$ cat src/rtl/audio_stream_sequencer.sv
// Sample-rate control stage around a stereo moving-average filter pair: pops a codec
// sample, feeds both filters, applies saturating power-of-two gain and pushes the result.
module audio_stream_sequencer #(
  parameter int unsigned W          = 24,
  parameter int unsigned GAIN_SHIFT = 0,
  parameter int unsigned CNT_W      = 16
) (
  input  logic             clk,
  input  logic             reset,
  input  logic             read_ready,
  input  logic [W-1:0]     readdata_left,
  input  logic [W-1:0]     readdata_right,
  input  logic             write_ready,
  output logic             read,
  output logic             write,
  output logic [W-1:0]     writedata_left,
  output logic [W-1:0]     writedata_right,
  output logic             filt_en,
  output logic [W-1:0]     filt_in_left,
  output logic [W-1:0]     filt_in_right,
  input  logic [W-1:0]     filt_out_left,
  input  logic [W-1:0]     filt_out_right,
  input  logic             bypass,
  output logic [CNT_W-1:0] sample_count
);

  typedef enum logic [2:0] {
    StRdWait,
    StRead,
    StFilt,
    StSettle,
    StWrWait,
    StWrite
  } state_e;

  state_e            state_q, state_d;
  logic [W-1:0]      filt_in_l_q, filt_in_l_d, filt_in_r_q, filt_in_r_d;
  logic [W-1:0]      wd_l_q, wd_l_d, wd_r_q, wd_r_d;
  logic [CNT_W-1:0]  cnt_q, cnt_d;

  // Shift in a W+8 bit domain so any legal gain (<= 7) cannot overflow before the clamp.
  function automatic logic [W-1:0] gain_sat(input logic [W-1:0] x);
    logic signed [W+7:0] ext;
    logic signed [W+7:0] max_v;
    logic signed [W+7:0] min_v;
    ext   = $signed({{8{x[W-1]}}, x}) <<< GAIN_SHIFT;
    max_v = $signed({9'b0, {(W-1){1'b1}}});
    min_v = $signed({9'h1ff, {(W-1){1'b0}}});
    if (ext > max_v) begin
      gain_sat = {1'b0, {(W-1){1'b1}}};
    end else if (ext < min_v) begin
      gain_sat = {1'b1, {(W-1){1'b0}}};
    end else begin
      gain_sat = ext[W-1:0];
    end
  endfunction

  always_comb begin
    state_d     = state_q;
    filt_in_l_d = filt_in_l_q;
    filt_in_r_d = filt_in_r_q;
    wd_l_d      = wd_l_q;
    wd_r_d      = wd_r_q;
    cnt_d       = cnt_q;
    unique case (state_q)
      StRdWait: if (read_ready) state_d = StRead;
      StRead: begin
        filt_in_l_d = readdata_left;
        filt_in_r_d = readdata_right;
        state_d     = StFilt;
      end
      StFilt: state_d = StSettle;
      StSettle: begin
        // bypass is only looked at here, so toggling it elsewhere cannot disturb a sample.
        wd_l_d  = gain_sat(bypass ? filt_in_l_q : filt_out_left);
        wd_r_d  = gain_sat(bypass ? filt_in_r_q : filt_out_right);
        state_d = StWrWait;
      end
      StWrWait: if (write_ready) state_d = StWrite;
      StWrite: begin
        cnt_d   = cnt_q + {{(CNT_W-1){1'b0}}, 1'b1};
        state_d = StRdWait;
      end
      default: state_d = StRdWait;
    endcase
  end

  always_ff @(posedge clk or negedge reset) begin
    if (!reset) begin
      state_q     <= StRdWait;
      filt_in_l_q <= '0;
      filt_in_r_q <= '0;
      wd_l_q      <= '0;
      wd_r_q      <= '0;
      cnt_q       <= '0;
    end else begin
      state_q     <= state_d;
      filt_in_l_q <= filt_in_l_d;
      filt_in_r_q <= filt_in_r_d;
      wd_l_q      <= wd_l_d;
      wd_r_q      <= wd_r_d;
      cnt_q       <= cnt_d;
    end
  end

  assign read            = (state_q == StRead);
  assign filt_en         = (state_q == StFilt);
  assign write           = (state_q == StWrite);
  assign filt_in_left    = filt_in_l_q;
  assign filt_in_right   = filt_in_r_q;
  assign writedata_left  = wd_l_q;
  assign writedata_right = wd_r_q;
  assign sample_count    = cnt_q;

endmodule

$ cat config.mk
export PLATFORM = asap7
export DESIGN_NAME = audio_stream_sequencer
export DESIGN_NICKNAME = d
export VERILOG_FILES = /design/src/rtl/audio_stream_sequencer.sv
export SDC_FILE = /design/constraint.sdc
export NUM_CORES = 1
export LEC_CHECK = 0
export BUFFER_PORTS_ARGS = -buffer_cell BUFx2_ASAP7_75t_R
export CAP_MARGIN = 40
export CORE_ASPECT_RATIO = 0.7
export CORE_MARGIN = 1
export CORE_UTILIZATION = 52
export CORNER = BC
export DETAILED_ROUTE_END_ITERATION = 8
export PLACE_DENSITY_LB_ADDON = 0.15
export SLEW_MARGIN = 20
export SYNTH_ARGS = -nofsm -noshare
export SYNTH_HDL_FRONTEND = slang
export SYNTH_SLANG_ARGS = --single-unit
$ cat constraint.sdc
# times in ps, capacitances in fF
create_clock -name clk -period 213 [get_ports clk]
set_input_delay 21.3 -clock clk [delete_from_list [all_inputs] [get_ports clk]]
set_output_delay 21.3 -clock clk [all_outputs]
set_load 3 [all_outputs]
==> results of run 1 <==
[per-layer routing]
metal  vias up  share of wire
M1        2839              -
M2        3940           0.32
M3         609           0.50
M4         152           0.12
M5           0          0.057
M6           0              0
M7           -              0
[per-stage QoR]
stage,instances,cell area [um^2],hold slack [ps],worst slack (ps)
final,1248,127.8,2.513,7.306
after global routing,1248,127.8,0.02096,0.2396
after CTS,1225,125.8,-10.39,0.3588
after detailed placement,987,105.2,36.21,21.57
after global placement,987,105.2,36.01,24.38
after floorplan,715,88.22,4.397,24.10
[cells in the final DEF (no fill, tap or decap), types with 14 or more instances in the layout]
master / n
AO21x1: 49
BUFx2: 442
TIEHIx1: 115
NAND2x1: 97
BUFx10: 16
NOR2x1: 48
DFFASRHQNx1: 115
OA21x2: 96
INVx1: 115
BUFx3: 14
[worst reg2reg max path: cells and delay by family, from the launching register on]
kind	cells	stage delay, ps
simple gates	2	71
buf+inv	3	54
compound gates	1	18
flops	1	44
[layout make-up]
cell class              instances  area share
clock inverters                 6    0.003423
tie cells                     115     0.03937
multi-input cells             334      0.2507
repair buffers                461      0.2689
flip-flops and latches        115      0.3412
well taps                      76     0.01734
inverters                     116     0.03982
clock buffers                  25     0.03925
[kinds of logic after synthesis]
| logic type | after synthesis | synth area share |
|---|---|---|
| simple gates | 173 | 0.1837 |
| buf+inv | 151 | 0.09266 |
| compound gates | 148 | 0.1734 |
| flops | 115 | 0.5237 |
| xor+xnor | 13 | 0.02592 |
| other cells | 1 | 0.0005255 |
[power groups by stage]
| stage | clock network, uW | logic [uW] | registers (uW) |
|---|---|---|---|
| after floorplan | 0 | 1650 | 1640 |
| after global placement | 0 | 2190 | 1670 |
| after detailed placement | 0 | 2220 | 1670 |
| after CTS | 1020 | 2550 | 1650 |
| after global routing | 1050 | 2720 | 1680 |
| final | 1010 | 2610 | 1670 |
[sequential cells by signal (all words and copies together), names as in the netlist]
name and flops:
writedata_right 24, filt_in_left 24, writedata_left 24, state_q 3
sample_count 16, filt_in_right 24
[worst max-delay path by stage]
stage	startpoint	endpoint	slack (ps)	cells after the start
after floorplan	sample_count[1]$_DFFE_PN0P_	sample_count[12]$_DFFE_PN0P_	24	5
after global placement	sample_count[2]$_DFFE_PN0P_	sample_count[8]$_DFFE_PN0P_	24	4
after detailed placement	sample_count[2]$_DFFE_PN0P_	sample_count[13]$_DFFE_PN0P_	22	4
after CTS	state_q[1]$_DFFE_PN0P_	write	0.4	4
after global routing	state_q[0]$_DFFE_PN0P_	read	0.2	4
final	state_q[0]$_DFFE_PN0P_	write	7	4
[what timing repair did]
item	CTS	global route
hold buffers	205	22
gates resized for setup	2	5
setup buffers	2	1
setup endpoints to repair	1	2
hold endpoints to repair	212	23
==> results.md, run 1 <==
- Fraction of layout cells with a size suffix above 1: 0.5162
- Most frequent cells after synthesis: INVx1, DFFASRHQNx1, NAND2x1
- Wire length on M3: 1079 um
- Sequential standard cell area: 43.59 um^2
- First-pass GRT wire length: 3461 um
- Final setup vio count: 0
- M4 wire length: 264 um
- Final period util: 0.9657
- R2R cell count: 6
- Int Pwr: 3347 uW
- Hold Path Sink: writedata_right[22]$_DFFE_PN0P_
- Top delay family on crit path: buffers and inverters
- Unrepaired setup endpoints after global routing: false
- Latest clock arrival within the worst-skew pair: 61 ps
- Crit path max fanout: 5
- Clock slew at reported path FFs: 10 ps
- Most frequent cell after synthesis: INVx1
- Initial DRC count: 129
- Critical path class: reg2out
- Post-synth top area cell: DFFASRHQNx1
- Maximum Capacitance Violations: 0
- Asr flop ratio synth: 1.000
- Detailed Place HPWL: 1356 um
- Antenna cells: 0
- Post-route ant nets: 0
- Maximum clock frequency: 4.862 GHz
- Avg Vias per Cell: 6.042
- Comb pwr share: 0.494
- 1st-pass router iterations: 2
- Number of port buffers: 215
- Main synth FF type: DFFASRHQNx1
- FF-to-FF End: writedata_right[11]$_DFFE_PN0P_
- Die width: 17.12 um
- Sw Share: 0.3676
- Std cell rows: 38
- Slew Limit Headroom: 0.4329
- Core area: 154.6 um^2
- CP Cell Sequence: BUFx3 > OR3x2 > INVx1 > BUFx2
- M3 Resource Use GR: 0.2453
- Die H: 12.59 um
- Multi-input gate area: 32.03 um^2
- P_sw: 1946 uW
- Setup tns final: 0 ps
- M2 GRT Util: 0.2602
- Flop pwr share: 0.315
- Worst vdd ir: 15.23 mV
- Io pins: 216
- Startpoint Class: register
- Largest net degree at the start of global routing: 87
- Reg-to-reg startpoint: state_q[2]$_DFFE_PN0P_
- Post-Synthesis Cells: 601
- Reg-to-reg setup timing slack: 11 ps
- Most Used Layer, Global Route: M2
- Library cells used by synthesis: 19
- Tot Pwr: 5292 uW
- FF+latch count, synth: 115
- FILL cells: 643
- Leading cell types by total area after synthesis: DFFASRHQNx1, OA21x2, NAND2x1
- Synth warn: 1
- Status: completed
- Routing usage on M4: 0.04928
- Number of global-route vias before repair: 7255
- CTS tree: built
- Worst path arrival time: 184 ps
- Gr ovfl total: 0
- Util after Layout: 0.8266
- Final #Nets: 1261
- Post-synthesis sequential area ratio: 0.5237
- PwrDens: 41420 mW/mm^2
- Clock share of power: 0.191
- Final Hold Fails: 0
- Synthesized area: 83.24 um^2
- Total GRT Usage: 0.1224
- Worst EP required: 192 ps
- Type of the tightest min-delay check: in2reg
- CTS max path bufs: 2
- DR WL/cell: 1.741 um
- Via count: 7540
- Crit path buf inv count: 3
- Hold path cells: 4
- Crit-path slowest cell: DFFASRHQNx1
- Die area: 215.5 um^2
- Slowest stage delay, CP: 45 ps
- Initial Util: 0.5385
- Max Slew Vio Count: 0
- CTS buffer count: 17
- RD Place Congestion: 0.5609
- TritonCTS Sinks: 115
- DRT M2 WL: 704 um
- Max Clock Skew: 3.113 ps
- Leak pwr: 0.06467 uW
- Yosys top cell area share: 0.5237
- Routed WL: 2173 um
- Worst Hold Launch: filt_out_right[22]
- DRC: 0
- Synth-to-layout area growth: 53.51%
- CTS H-tree depth: 4
- Endpoint class of the critical path: output port
- Syn_area_per_cell: 0.1385 um^2
- CTS Root Cell: BUFx4
- Slew @ Worst Pin: 181.5 ps
- Minimum clock period: 205.7 ps
(Power assumes the default switching activity.)
==> inputs of run 2 (changes only) <==
BUFFER_PORTS_ARGS = -buffer_cell BUFx4_ASAP7_75t_R   (was -buffer_cell BUFx2_ASAP7_75t_R)
SKIP_LAST_GASP = 1   (was unset)
==> results.md, run 2 (synthesis results as in run 1) <==
- Number of global-route vias before repair: 7106
- Fraction of layout cells with a size suffix above 1: 0.4859
- Worst vdd ir: 16.38 mV
- Initial DRC count: 106
- Post-route ant nets: 0
- Critical path class: reg2out
- Leak pwr: 0.06949 uW
- Hold Slack: 2.404 ps
- Gr ovfl total: 0
- TritonCTS Sinks: 115
- Clock slew at reported path FFs: 10 ps
- Routed WL: 2133 um
- CTS max path bufs: 2
- PwrDens: 40980 mW/mm^2
- Failing checks: negative setup slack
- CTS Root Cell: BUFx4
- Comb pwr share: 0.498
- Hold path cells: 4
- Std cell rows: 38
- Avg Vias per Cell: 6.083
- Die H: 12.59 um
- Leading cell type in the layout, fill and taps excluded: BUFx4
- Maximum Capacitance Violations: 0
- CTS tree: built
- Final WS setup: -2.111 ps
- Detailed Place HPWL: 1432 um
- CP Cell Sequence: INVx1 > AND3x4 > BUFx12f > BUFx4f
- Setup tns final: -2.111 ps
- Final Hold Fails: 0
- Slew Limit Headroom: 0.6258
- 1st-pass router iterations: 4
- Final setup vio count: 1
- Endpoint class of the critical path: output port
- Synth-to-layout area growth: 55.14%
- Slowest stage delay, CP: 44 ps
- Sw Share: 0.3584
- Die area: 215.5 um^2
- FILL cells: 626
- P_sw: 1897 uW
- Dpl ws: 21.64 ps
- Post-DP Area: 111.8 um^2
- Crit-path slowest cell: DFFASRHQNx1
- Core area: 154.6 um^2
- Antenna cells: 0
- Clock share of power: 0.187
- Startpoint Class: register
- Most frequent cells in the layout: BUFx4, BUFx2, INVx1, DFFASRHQNx1, TIEHIx1
- Stages on worst setup path: 4
- Final Cell Area: 129.1 um^2
- Die width: 17.12 um
- Initial Util: 0.5385
- Largest net degree at the start of global routing: 58
- Max Clock Skew: 3.036 ps
- Type of the tightest min-delay check: in2reg
- CTS buffer count: 17
- Finished Layout Cells: 1179
- R2R cell count: 4
- First-pass GRT wire length: 3412 um
- Minimum clock period: 215.1 ps
- Crit path buf inv count: 3
- Int Pwr: 3395 uW
- Max Slew Vio Count: 0
- CTS H-tree depth: 4
- Maximum clock frequency: 4.649 GHz
- Final period util: 1.010
- DR WL/cell: 1.809 um
- Total GRT Usage: 0.1214
- DRC: 0
- Flop pwr share: 0.315
- Worst path arrival time: 194 ps
- RD Place Congestion: 0.5528
- Io pins: 216
- Latest clock arrival within the worst-skew pair: 61 ps
- Status: finished, violations left
- Unrepaired setup endpoints after global routing: true
- Via count: 7172
- Slew @ Worst Pin: 119.7 ps
- Placed Cells incl. Taps: 988
- Top delay family on crit path: buffers and inverters
- Final #Nets: 1192
- Worst EP required: 192 ps
- Crit path max fanout: 26
- Number of port buffers: 215
-- run 2: cell types whose count changed in the layout (fill, tap and decap cells not counted), sizes merged --
cell | previous run | this run
BUF | 486 | 417
-- run 2: worst min-delay path: stages --
cell	delay (ps)
BUFx2	10
BUFx4	17
BUFx2	12
AO21x1	14
-- run 2: worst paths after layout --
| path | from | to | slack, ps |
|---|---|---|---|
| max in group asynchronous | reset | writedata_right[21]$_DFFE_PN0P_ | 163 |
| hold reg to reg | sample_count[15]$_DFFE_PN0P_ | sample_count[15]$_DFFE_PN0P_ | 43 |
| min in group asynchronous | reset | sample_count[12]$_DFFE_PN0P_ | 12 |
| setup reg to reg | sample_count[2]$_DFFE_PN0P_ | sample_count[12]$_DFFE_PN0P_ | 16 |
| setup / recovery | state_q[0]$_DFFE_PN0P_ | read | -2 |
| hold / removal | readdata_right[3] | filt_in_right[3]$_DFFE_PN0P_ | 2 |
-- run 2: power groups by stage --
stage | logic [uW] | registers, uW | clock network (uW)
floorplan | 1650 | 1640 | 0
global placement | 2460 | 1670 | 0
detailed placement | 2490 | 1680 | 0
CTS | 2610 | 1660 | 993
global route | 2730 | 1690 | 1020
finish | 2640 | 1660 | 990
-- run 2: repair_timing --
| item | 4_1_cts | 5_1_grt |
|---|---|---|
| pin swaps | 0 | 1 |
| endpoints found under the hold margin | 212 | 1 |
| setup buffers | 3 | 3 |
| hold buffers | 153 | 1 |
| setup endpoints to repair | 2 | 2 |
| resized for setup | 4 | 2 |
-- run 2: metal layers --
layer,routed length (um),GRT usage,part of all wire
M4,252,0.03928,0.12
M3,1073,0.2488,0.50
M5,119,0.05124,0.056
M7,0,0,0
M6,0,0,0
M2,688,0.2582,0.32
-- run 2: area by class of cell --
| type | instances | area [um^2] | area share |
|---|---|---|---|
| tap | 76 | 2.216 | 0.01716 |
| tie | 115 | 5.030 | 0.03895 |
| timing repair buffer | 392 | 35.90 | 0.2780 |
| clock buffer | 25 | 4.797 | 0.03715 |
| inverter | 116 | 5.088 | 0.03940 |
| multi-input combinational | 334 | 32.03 | 0.2481 |
| sequential | 115 | 43.59 | 0.3376 |
| clock inverter | 6 | 0.4811 | 0.003726 |
-- run 2: stage by stage --
stage / utilization / total power (uW)
6_report: 0.8354 / 5291
5_1_grt: 0.8354 / 5442
4_1_cts: 0.8331 / 5263
3_5_place_dp: 0.7235 / 4164
3_3_place_gp: 0.7235 / 4129
2_1_floorplan: - / 3286
